===== src/rtl/turn_signal_sequencer.sv =====
// ============================================================================
//  Module      : turn_signal_sequencer
//  Description : Parametrised rear-lamp turn/hazard sequencer with step
//                prescaler, full-on hold phase and brake overlay.
//  Revision    : 1.0  initial release
// ============================================================================
`default_nettype none

module turn_signal_sequencer #(
  parameter int LAMPS      = 3,
  parameter int TICK_DIV   = 1,
  parameter int HOLD_STEPS = 0
) (
  input  logic             CLOCK,
  input  logic             RESET,
  input  logic             L,
  input  logic             R,
  input  logic             H,
  input  logic             B,
  output logic [LAMPS-1:0] LightsL,
  output logic [LAMPS-1:0] LightsR,
  output logic             Busy
);

  localparam int SW = $clog2(LAMPS + HOLD_STEPS + 1);
  localparam int CW = (TICK_DIV > 1) ? $clog2(TICK_DIV) : 1;

  localparam logic [SW-1:0]    c_last_step = SW'(LAMPS + HOLD_STEPS);
  localparam logic [SW-1:0]    c_hold_last = SW'(HOLD_STEPS);
  localparam logic [CW-1:0]    c_cnt_last  = CW'(TICK_DIV - 1);
  localparam logic [LAMPS-1:0] c_all_on    = {LAMPS{1'b1}};

  typedef enum logic [2:0] {
    S_IDLE  = 3'd0,
    S_LEFT  = 3'd1,
    S_RIGHT = 3'd2,
    S_HAZ   = 3'd3,
    S_OFF   = 3'd4
  } state_t;

  state_t          r_state;
  logic [SW-1:0]   r_step;
  logic [CW-1:0]   r_cnt;

  state_t          w_state_n;
  logic [SW-1:0]   w_step_n;
  logic [CW-1:0]   w_cnt_n;
  logic            w_tick;
  logic [LAMPS-1:0] w_pat;
  logic [LAMPS-1:0] w_brake;
  logic [LAMPS-1:0] w_lights_l_n;
  logic [LAMPS-1:0] w_lights_r_n;

  assign w_tick  = (r_cnt == c_cnt_last);
  assign w_cnt_n = ((r_state == S_IDLE) || w_tick) ? '0 : r_cnt + 1'b1;

  always_comb begin
    w_state_n = r_state;
    w_step_n  = r_step;
    case (r_state)
      S_LEFT, S_RIGHT: begin
        if (w_tick) begin
          if (H) begin
            w_state_n = S_HAZ;
            w_step_n  = '0;
          end else if (r_step < c_last_step) begin
            w_step_n  = r_step + 1'b1;
          end else begin
            w_state_n = S_OFF;
            w_step_n  = '0;
          end
        end
      end
      S_HAZ: begin
        if (w_tick) begin
          if (r_step < c_hold_last) begin
            w_step_n  = r_step + 1'b1;
          end else begin
            w_state_n = S_OFF;
            w_step_n  = '0;
          end
        end
      end
      default: begin
        // IDLE evaluates every cycle; OFF only on its tick, then restarts or idles
        if ((r_state == S_IDLE) || w_tick) begin
          w_step_n = '0;
          if (H || (L && R)) begin
            w_state_n = S_HAZ;
          end else if (L) begin
            w_state_n = S_LEFT;
            w_step_n  = SW'(1);
          end else if (R) begin
            w_state_n = S_RIGHT;
            w_step_n  = SW'(1);
          end else begin
            w_state_n = S_IDLE;
          end
        end
      end
    endcase
  end

  for (genvar gi = 0; gi < LAMPS; gi++) begin : g_pat
    assign w_pat[gi] = (w_step_n > SW'(gi));
  end

  assign w_brake = B ? c_all_on : '0;

  always_comb begin
    w_lights_l_n = w_brake;
    w_lights_r_n = w_brake;
    case (w_state_n)
      S_LEFT:  w_lights_l_n = w_pat;
      S_RIGHT: w_lights_r_n = w_pat;
      S_HAZ: begin
        w_lights_l_n = c_all_on;
        w_lights_r_n = c_all_on;
      end
      default: ;
    endcase
  end

  always_ff @(posedge CLOCK) begin
    if (RESET) begin
      r_state <= S_IDLE;
      r_step  <= '0;
      r_cnt   <= '0;
      LightsL <= '0;
      LightsR <= '0;
      Busy    <= 1'b0;
    end else begin
      r_state <= w_state_n;
      r_step  <= w_step_n;
      r_cnt   <= w_cnt_n;
      LightsL <= w_lights_l_n;
      LightsR <= w_lights_r_n;
      Busy    <= (w_state_n != S_IDLE);
    end
  end

endmodule

`default_nettype wire

===== config.mk =====
export PLATFORM = ihp-sg13g2
export DESIGN_NAME = turn_signal_sequencer
export DESIGN_NICKNAME = d
export VERILOG_FILES = /design/src/rtl/turn_signal_sequencer.sv
export SDC_FILE = /design/constraint.sdc
export NUM_CORES = 1
export LEC_CHECK = 0
export BUFFER_PORTS_ARGS = -buffer_cell sg13g2_buf_4
export CAP_MARGIN = 10
export CORE_AREA = 20 20 83 86
export DETAILED_ROUTE_END_ITERATION = 10
export DIE_AREA = 0 0 103 106
export PLACE_DENSITY_LB_ADDON = 0.1
export SYNTH_ARGS = -nofsm -noshare
export SYNTH_HDL_FRONTEND = slang
export SYNTH_SLANG_ARGS = --single-unit

===== constraint.sdc =====
create_clock -name CLOCK -period 1.2 [get_ports CLOCK]
set_input_delay 0.12 -clock CLOCK [delete_from_list [all_inputs] [get_ports CLOCK]]
set_output_delay 0.12 -clock CLOCK [all_outputs]
set_load 0.02 [all_outputs]

# ---- Word-level counts from Yosys, hierarchy flattened
# Index checks and enable logic that the tools add are counted.
# Widths: inputs -> output; s select.
dict set report classes {
  reduce_logical 7
  n_eq_ne 6
  addsub 2
  muxes 21
  n_lt_le_gt_ge 4
  bitwise 1
}
# cell n
set ops {}
lappend ops {{$mux 3} 6}
lappend ops {{$pmux 3 s2} 3}
lappend ops {{$mux 2} 8}
lappend ops {{$eq 3x2->1 const B} 4}
lappend ops {{$eq 3x1->1 const B} 2}
lappend ops {{$gt 2x1->1 const B} 2}
lappend ops {{$pmux 2 s2} 1}
lappend ops {{$reduce_or 2->1} 2}
lappend ops {{$logic_not 3->1} 1}
lappend ops {{$mux 1} 3}
lappend ops {{$reduce_bool 3->1} 1}
lappend ops {{$add 2x1->2 const B} 1}
lappend ops {{$gt 2x2->1 const B} 1}
lappend ops {{$logic_or 1x1->1} 2}
lappend ops {{$lt 2x2->1 const B} 1}
lappend ops {{$add 1x1->1 const B} 1}
lappend ops {{$logic_and 1x1->1} 1}
lappend ops {{$not 1->1} 1}
dict set report word_totals {
  ff_bits 13
  out_inout_bits 7
}

# ---- Depth between registers and ports, before layout
# Gate-level depths: netlist of run 1.
dict set report logic_depth {
  word_depth 7
  ltp_mapped 6
}

# ---- Least setup slack after synthesis of run 1
# No wires, ideal clock.
dict set report synth_path {
  path_type {reg2reg}
  start {reg r_step[0]}
  end {reg LightsR[0]}
  slack_ns 0.222
  t_arrival_ns 0.843
  n_path_buf 0
  path_stages_with_launch 6
  cell_sequence {dfrbpq_1 > nand3b_1 > a21o_1 > a22oi_1 > and3_1 > a221oi_1}
}
dict set report synth_via {
  elab_chain_len 7
  word_cells_on_any_way 16
}
# item line_no
set synth_lines {}
lappend synth_lines {{start: declaration} 42} ;# logic [SW-1:0] r_step;
lappend synth_lines {{start signal: assignment} 134} ;# r_step <= w_step_n;
lappend synth_lines {{$add 2x1->2 or $lt 2x2->1 (tied branches)} {67, 66}}
lappend synth_lines {{$mux 2 or $mux 3 (tied branches)} 66} ;# end else if (r_step < c_last_step) begin
lappend synth_lines {{$mux 2 or $mux 3 (tied branches)} 63} ;# if (H) begin
lappend synth_lines {{$mux 2 or $mux 3 (tied branches)} 62} ;# if (w_tick) begin
lappend synth_lines {{$pmux 2 s2 or $pmux 3 s2 (tied branches)} 60} ;# case (r_state)
lappend synth_lines {{$gt 2x1->1 or $eq 3x2->1 (tied branches)} {105, 113}}
lappend synth_lines {{$pmux 3 s2 *} 113} ;# case (w_state_n)
lappend synth_lines {{end signal: assignment} 137} ;# LightsR <= w_lights_r_n;
lappend synth_lines {{end: declaration} 21} ;# output logic [LAMPS-1:0] LightsR,
# Mark *: on every way between the ends. The rest lies on a longest branch, timed or not.
# A chain may end at the register's enable or synchronous reset.

# ---- Worst setup path in the final report of run 1
dict set report layout_path {
  start {reg r_step[0]}
  end {reg LightsL[2]}
}
dict set report layout_via {
  elab_chain_len 7
  word_cells_on_any_way 16
}
# item line_no
set layout_lines {}
lappend layout_lines {{$add 2x1->2 or $lt 2x2->1 (tied branches)} {67, 66}}
lappend layout_lines {{$mux 2 or $mux 3 (tied branches)} 66}
lappend layout_lines {{$mux 2 or $mux 3 (tied branches)} 63}
lappend layout_lines {{$mux 2 or $mux 3 (tied branches)} 62}
lappend layout_lines {{$pmux 2 s2 or $pmux 3 s2 (tied branches)} 60}
lappend layout_lines {{$gt 2x2->1, or another cell as far along} 105} ;# assign w_pat[gi] = (w_step_n > SW'(gi));
lappend layout_lines {{$pmux 3 s2 *} 113}
lappend layout_lines {{end signal: assignment} 136} ;# LightsL <= w_lights_l_n;
lappend layout_lines {{end: declaration} 20} ;# output logic [LAMPS-1:0] LightsL,
# Marks and branches as above.

==> results of run 1 <==
flip-flops by register name, indices dropped and copies added (netlist names):
| name | flops |
|---|---|
| r_step | 2 |
| r_state | 3 |
| Busy | 1 |
| LightsR | 3 |
| r_cnt | 1 |
| LightsL | 3 |
synthesized netlist by cell type (all sizes together) (3+ instances only):
cell type / count
and2: 3
a21oi: 9
nand3b: 3
a221oi: 8
nor2: 6
or2: 5
dfrbpq: 13
nand3: 3
nand2: 7
inv: 4
nor2b: 3
o21ai: 10
nand2b: 4
buf: 6
metrics by stage:
step	utilization	setup WS [ns]	hold WS (ns)	std cells	setup TNS (ns)
after detailed placement	0.4615	0.05394	0.2721	126	0
after floorplan	-	0.2225	0.1758	110	0
after CTS	0.4702	0.02206	0.07860	130	0
final	0.4769	0.08833	0.08095	131	0
after global routing	0.4769	-0.009410	0.06700	131	-0.009410
after global placement	0.4615	0.03463	0.2707	126	0
power by group through the flow:
stage	Combinational, W	Clock [W]	Sequential [W]
finish	0.000258	0.000143	0.000671
global route	0.000288	0.000161	0.000673
detailed placement	0.000252	0	0.000678
global placement	0.000253	0	0.000679
floorplan	0.000158	0	0.000691
CTS	0.000253	0.000148	0.000666
what timing repair did:
item                                    CTS  global route
setup buffers                             0             1
endpoints found under the setup margin    0             6
gates resized for setup                   0             8
metal layers:
layer / vias to the layer above / global-route usage / wire length (um)
Metal1: 412 / - / -
Metal2: 322 / 0.09241 / 1438
Metal3: 13 / 0.05892 / 1101
Metal4: 0 / 0 / 36
Metal5: - / 0 / 0
layout make-up:
class	instances	area share
repair buffers	23	0.1442
multi-input cells	73	0.4103
inverters	4	0.01310
tie cells	14	0.05645
flip-flops and latches	13	0.3579
clock inverters	1	0.003024
clock buffers	3	0.01512
worst paths after layout:
kind | endpoint | from
setup reg to reg | LightsL[2] | r_step[0]
hold reg to reg | r_state[2] | r_cnt
setup / recovery | LightsL[2] | r_step[0]
hold / removal | r_state[1] | RESET
layout by cell type, fill, tap and decap left out, types with 2 or more instances in the layout:
cell and n:
buf_1 8, nand3b_1 3, dfrbpq_1 9, dfrbpq_2 4, nor2_1 6, nor3_1 2
nor2b_1 3, a21oi_1 9, buf_2 6, nand2_1 5, nand2_2 2, and3_1 2
or2_1 5, nand3_1 3, buf_4 12, and2_1 3, a21o_1 2, tiehi 13
inv_1 4, o21ai_1 10, a22oi_1 2, a221oi_1 8, or4_1 2, nand2b_1 4
logic make-up after synthesis:
| logic type | after synthesis | share of synthesized area |
|---|---|---|
| AO/OA/AOI/OAI | 31 | 0.2264 |
| flip-flops | 13 | 0.4296 |
| AND/OR/NAND/NOR | 41 | 0.2571 |
| other | 2 | 0.009792 |
| buffers and inverters | 10 | 0.06732 |
| XOR/XNOR | 1 | 0.009792 |
critical path, delay by kind of cell (launching register included):
kind	cells	cell delay (ns)
AO/OA/AOI/OAI	3	0.46
AND/OR/NAND/NOR	2	0.29
flip-flops	1	0.23
==> results.md, run 1 <==
* DRC at 0
* Tap cells at 0
* Clk slew on worst S/H paths at 0.08 ns
* PortBufs at 12
* Worst-path cell chain: nand3b_1, a21o_1, a22oi_1, nor2b_1, a221oi_1
* Die width at between 100 and 150 um
* GRT Util Overall at 0.03661
* CP Capture Type: flip-flop
* Rel. slew slack at 0.9232
* Crit Path Max Fanout at 6
* Final period utilization at 0.9264
* Antenna violations before repair at 0
* Final Max Slew Viols at 0
* Hold_buf cts at 0
* Initial core utilization at 0.3928
* FILL cells at 246
* Largest net degree at the start of global routing at 9
* Post-DP HPWL at 2.108 mm
* Peak supply drop at 3.641 mV
* Vias in the first global route at roughly 800
* Critical path arrival at between 1 and 1.5 ns
* Min Tclk post-route at roughly 1.1 ns
* Later-pin clock latency in the skew report at ~0.17 ns
* Hold Crit Depth at 2
* Clock power frac at 0.134
* Share of cells above drive strength 1 at 0.1908
* Ant diodes at 0
* Routed wire length at 2.577 mm
* CTS tree: done
* TritonRoute pass-1 iters at 4
* Yosys reg bits at 13
* Die Ht at between 100 and 150 um
* CTS H-tree depth at 1
* Via density at 5.702
* Gp weighted congestion at 0.4605
* Routed via count at 747
* CP max-delay cell: dfrbpq_2
* Mean post-synth cell area at roughly 15 um^2
* Routed WL per cell at 19.67 um
* Sequential fraction of the synthesis area at 0.4296
* WS Path Type: flip-flop to flip-flop
* Switch share at 0.2327
* Final hold violation count at 0
* Power share of the combinational group at 0.241
* Area growth, synth to finish at 21.42%
* Max-fanout violation count at 0
* Slew of the pin with the lowest slew margin at approximately 0.19 ns
* Primary FF master, synth: dfrbpq_1
* RSZ-0062 raised after global routing: yes
* Remaining global-route overflow at 0
* Final setup viols at 0
* CP required at approximately 1.2 ns
* Fmax at around 900 MHz
* Yosys warnings at 1
* Area of the multi-input gates at between 700 and 800 um^2
* Leak at approximately 130 nW
* Min-Delay Path Class: input port to flip-flop
* Placed instance area at between 0.0015 and 0.002 mm^2
* CTS root buf: buf_2
* Maximum clock path buffer count at 2
* Pint at just over 0.0008 W
* Initial DRC count at 62
* Final Skew at 0.0006543 ns
* Register area at about 640 um^2
* Final Instance Area at roughly 0.0018 mm^2
* DIE AREA at 0.01092 mm^2
* Worst Setup Start Kind: flip-flop
* Nets at 138
* Number of routed nets with antenna violations at 0
* First-pass GRT wire length at between 4 and 5 mm
* Core area at 0.003774 mm^2
* Power density over cell area at around 600 mW/mm^2
* I/O pins at 13
* Status: completed
* MaxCap Viol Count at 0
* Final Total Pwr at 0.001071 W
* Syn Std Cell Area at between 0.001 and 0.0015 mm^2
* CTS Sinks at 13
* Cell accounting for the most synthesized area: dfrbpq_1
* Distinct cell type count after synthesis at 27
* FF-to-FF path depth at 5
* Psw at between 0.0002 and 0.00025 W
* Num CTS Buffers at 3
* Dominant cells by area after synthesis: dfrbpq_1 (43%), a221oi_1 (7.8%), o21ai_1 (6.1%)
* Reg-to-reg setup timing slack at between 0.08 and 0.09 ns
* Post-synthesis cell count at 98
* Crit-path max cell delay at roughly 0.23 ns
* Reg power frac at 0.626
* Rows at 16
* Yosys top cell area share at 0.4296
Power figures use the tool's default switching activity.
==> inputs of run 2 (changes only) <==
PLACE_DENSITY_LB_ADDON = default   (was 0.1)
SETUP_SLACK_MARGIN = 0.2   (was default)
==> run 2 against run 1 <==
Core utilization grew 3.1 points. Sequential share of layout area down 2.3 points. Setup slack improved by 0.033 ns. Cell count grew 6.1%. Hold slack improved by 0.0012 ns. Flip-flop and latch count is the same. Sequential power about the same. Clock power about the same. Critical endpoint is now LightsR[2]. Largest cell class unchanged.
==> results.md, run 2 (same netlist as run 1, synthesis figures left out) <==
* Later-pin clock latency in the skew report at 0.18 ns (about the same)
* Die Ht at 106 um (unchanged)
* Max-fanout violation count at 0 (unchanged)
* Core area at 0.003774 mm^2 (unchanged)
* CTS H-tree depth at 1 (unchanged)
* CP required at 1.24 ns (about the same)
* Fmax at 927.3 MHz (+3.1%)
* Area growth, synth to finish at 29.25%
* Crit Path Max Fanout at 5 (-1)
* Metal3 Wirelength at 1.059 mm (-3.8%)
* Largest registers: LightsL (3), LightsR (3), r_state (3)
* Hold Slack at 0.08212 ns (+0.001167 ns)
* Final Total Pwr at 0.001108 W (+3.4%)
* TNS Setup at 0 ns (unchanged)
* Register area at 642.3 um^2 (-0.28%)
* Leak at 126.6 nW (-1.1%)
* Maximum clock path buffer count at 2 (unchanged)
* Clk slew on worst S/H paths at 0.08 ns (about the same)
* WS Path Type: flip-flop to flip-flop
* First-pass GRT wire length at 4.521 mm (unchanged)
* Area of the multi-input gates at 767.5 um^2 (+3.9%)
* Peak supply drop at 2.697 mV (-26%)
* RSZ-0062 raised after global routing: yes
* Ant diodes at 0 (unchanged)
* Largest delay share family, worst path: simple AND/OR/NAND/NOR gates
* Gp weighted congestion at 0.4797 (+4.2%)
* Tap cells at 0 (unchanged)
* Commonest non-fill, non-tap cell in the layout: buf_4
* Power density over cell area at 578.3 mW/mm^2 (-2.8%)
* TritonRoute pass-1 iters at 4 (unchanged)
* Number of routed nets with antenna violations at 0 (unchanged)
* Antenna violations before repair at 0 (unchanged)
* DRC at 0 (unchanged)
* DIE AREA at 0.01092 mm^2 (unchanged)
* Critical path arrival at 1.11 ns (-0.03 ns)
* Nets at 146 (+5.8%)
* Final period utilization at 0.8986 (-0.02777)
* Share of cells above drive strength 1 at 0.2374 (+0.04657)
* Initial DRC count at 69 (+11%)
* Final setup viols at 0 (unchanged)
* Routed via count at 803 (+7.5%)
* Final hold violation count at 0 (unchanged)
* FILL cells at 225 (-8.5%)
* Min-Delay Path Class: input port to flip-flop
* Status: completed
* CP Capture Type: flip-flop
* Min Tclk post-route at 1.078 ns (-0.03332 ns)
* PortBufs at 12 (unchanged)
* Post-DP HPWL at 2.209 mm (+4.8%)
* Rel. slew slack at 0.9301 (+0.006885)
* Vias in the first global route at 725 (-10%)
* Via density at 5.777 (+1.3%)
* DR WL Metal4 at 204 um (+470%)
* Remaining global-route overflow at 0 (unchanged)
* Most frequent cells in the layout: buf_4 (14), tiehi (13), buf_1 (13), dfrbpq_1 (10), o21ai_1 (10)
* Worst-path cell chain: buf_2, nand2b_1, or4_1, o21ai_1, nand3_1, a221oi_1
* CTS tree: done
* I/O pins at 13 (unchanged)
* CTS Sinks at 13 (unchanged)
* GRT Util Overall at 0.03728 (+0.0006743)
* Crit-path max cell delay at 0.21 ns (-0.02 ns)
* Metal2 WL at 1.670 mm (+16%)
* CTS root buf: buf_2
* Final Max Slew Viols at 0 (unchanged)
* MaxCap Viol Count at 0 (unchanged)
* Final Skew at 0.006806 ns (+0.006152 ns)
* Die width at 103 um (unchanged)
* Top sig layer: Metal4
* Num CTS Buffers at 3 (unchanged)
* Rows at 16 (unchanged)
* Routed wire length at 2.934 mm (+14%)
* Worst Setup Start Kind: flip-flop
* Initial core utilization at 0.3928 (unchanged)
* CP max-delay cell: dfrbpq_1
* Largest net degree at the start of global routing at 9 (unchanged)
* CP bufs+invs at 1 (+1)
* Slew of the pin with the lowest slew margin at 0.1753 ns (-0.01726 ns)
* Routed WL per cell at 21.11 um (+7.3%)
==> run 2: power by group <==
group / internal (W) / switching (W)
registers: 0.000648 / 0.0000202
logic: 0.000140 / 0.000154
clock network: 0.0000530 / 0.0000926
total: 0.000841 / 0.000267
==> run 2: worst paths after layout <==
kind,from,end,slack (ns),cells after the start
worst min register to register,r_state[2],r_state[2],0.38,2
worst min-delay path,RESET,r_step[0],0.08,2
worst max-delay path,r_step[0],LightsR[2],0.12,6
worst max register to register,r_step[0],LightsR[2],0.12,6
==> run 2: timing repair <==
| action | 4_1_cts | 5_1_grt |
|---|---|---|
| setup buffers | 6 | 1 |
| resized for setup | 9 | 6 |
| pin swaps | 10 | 6 |
| hold buffers | 0 | 0 |
| setup endpoints to repair | 7 | 9 |
==> run 2: cell type report <==
cell class              count  share of cell area
clock inverters             1            0.002841
tie cells                  14             0.05303
inverters                   4             0.01231
clock buffers               3             0.01420
repair buffers             31              0.1818
multi-input cells          73              0.4006
flip-flops and latches     13              0.3352
==> run 2: per-layer routing <==
metal,global-route usage,vias up
Metal1,-,430
Metal4,0.001839,0
Metal5,0,-
Metal2,0.1103,337
Metal3,0.04707,36
==> run 2: per-stage QoR <==
stage | std cells | worst slack (ns) | cell area, um^2 | util
floorplan | 110 | 0.2225 | 1569 | -
global route | 139 | 0.01770 | 1916 | 0.5077
finish | 139 | 0.1217 | 1916 | 0.5077
detailed placement | 128 | 0.06492 | 1756 | 0.4654
CTS | 138 | 0.1217 | 1882 | 0.4986
global placement | 128 | 0.08428 | 1756 | 0.4654
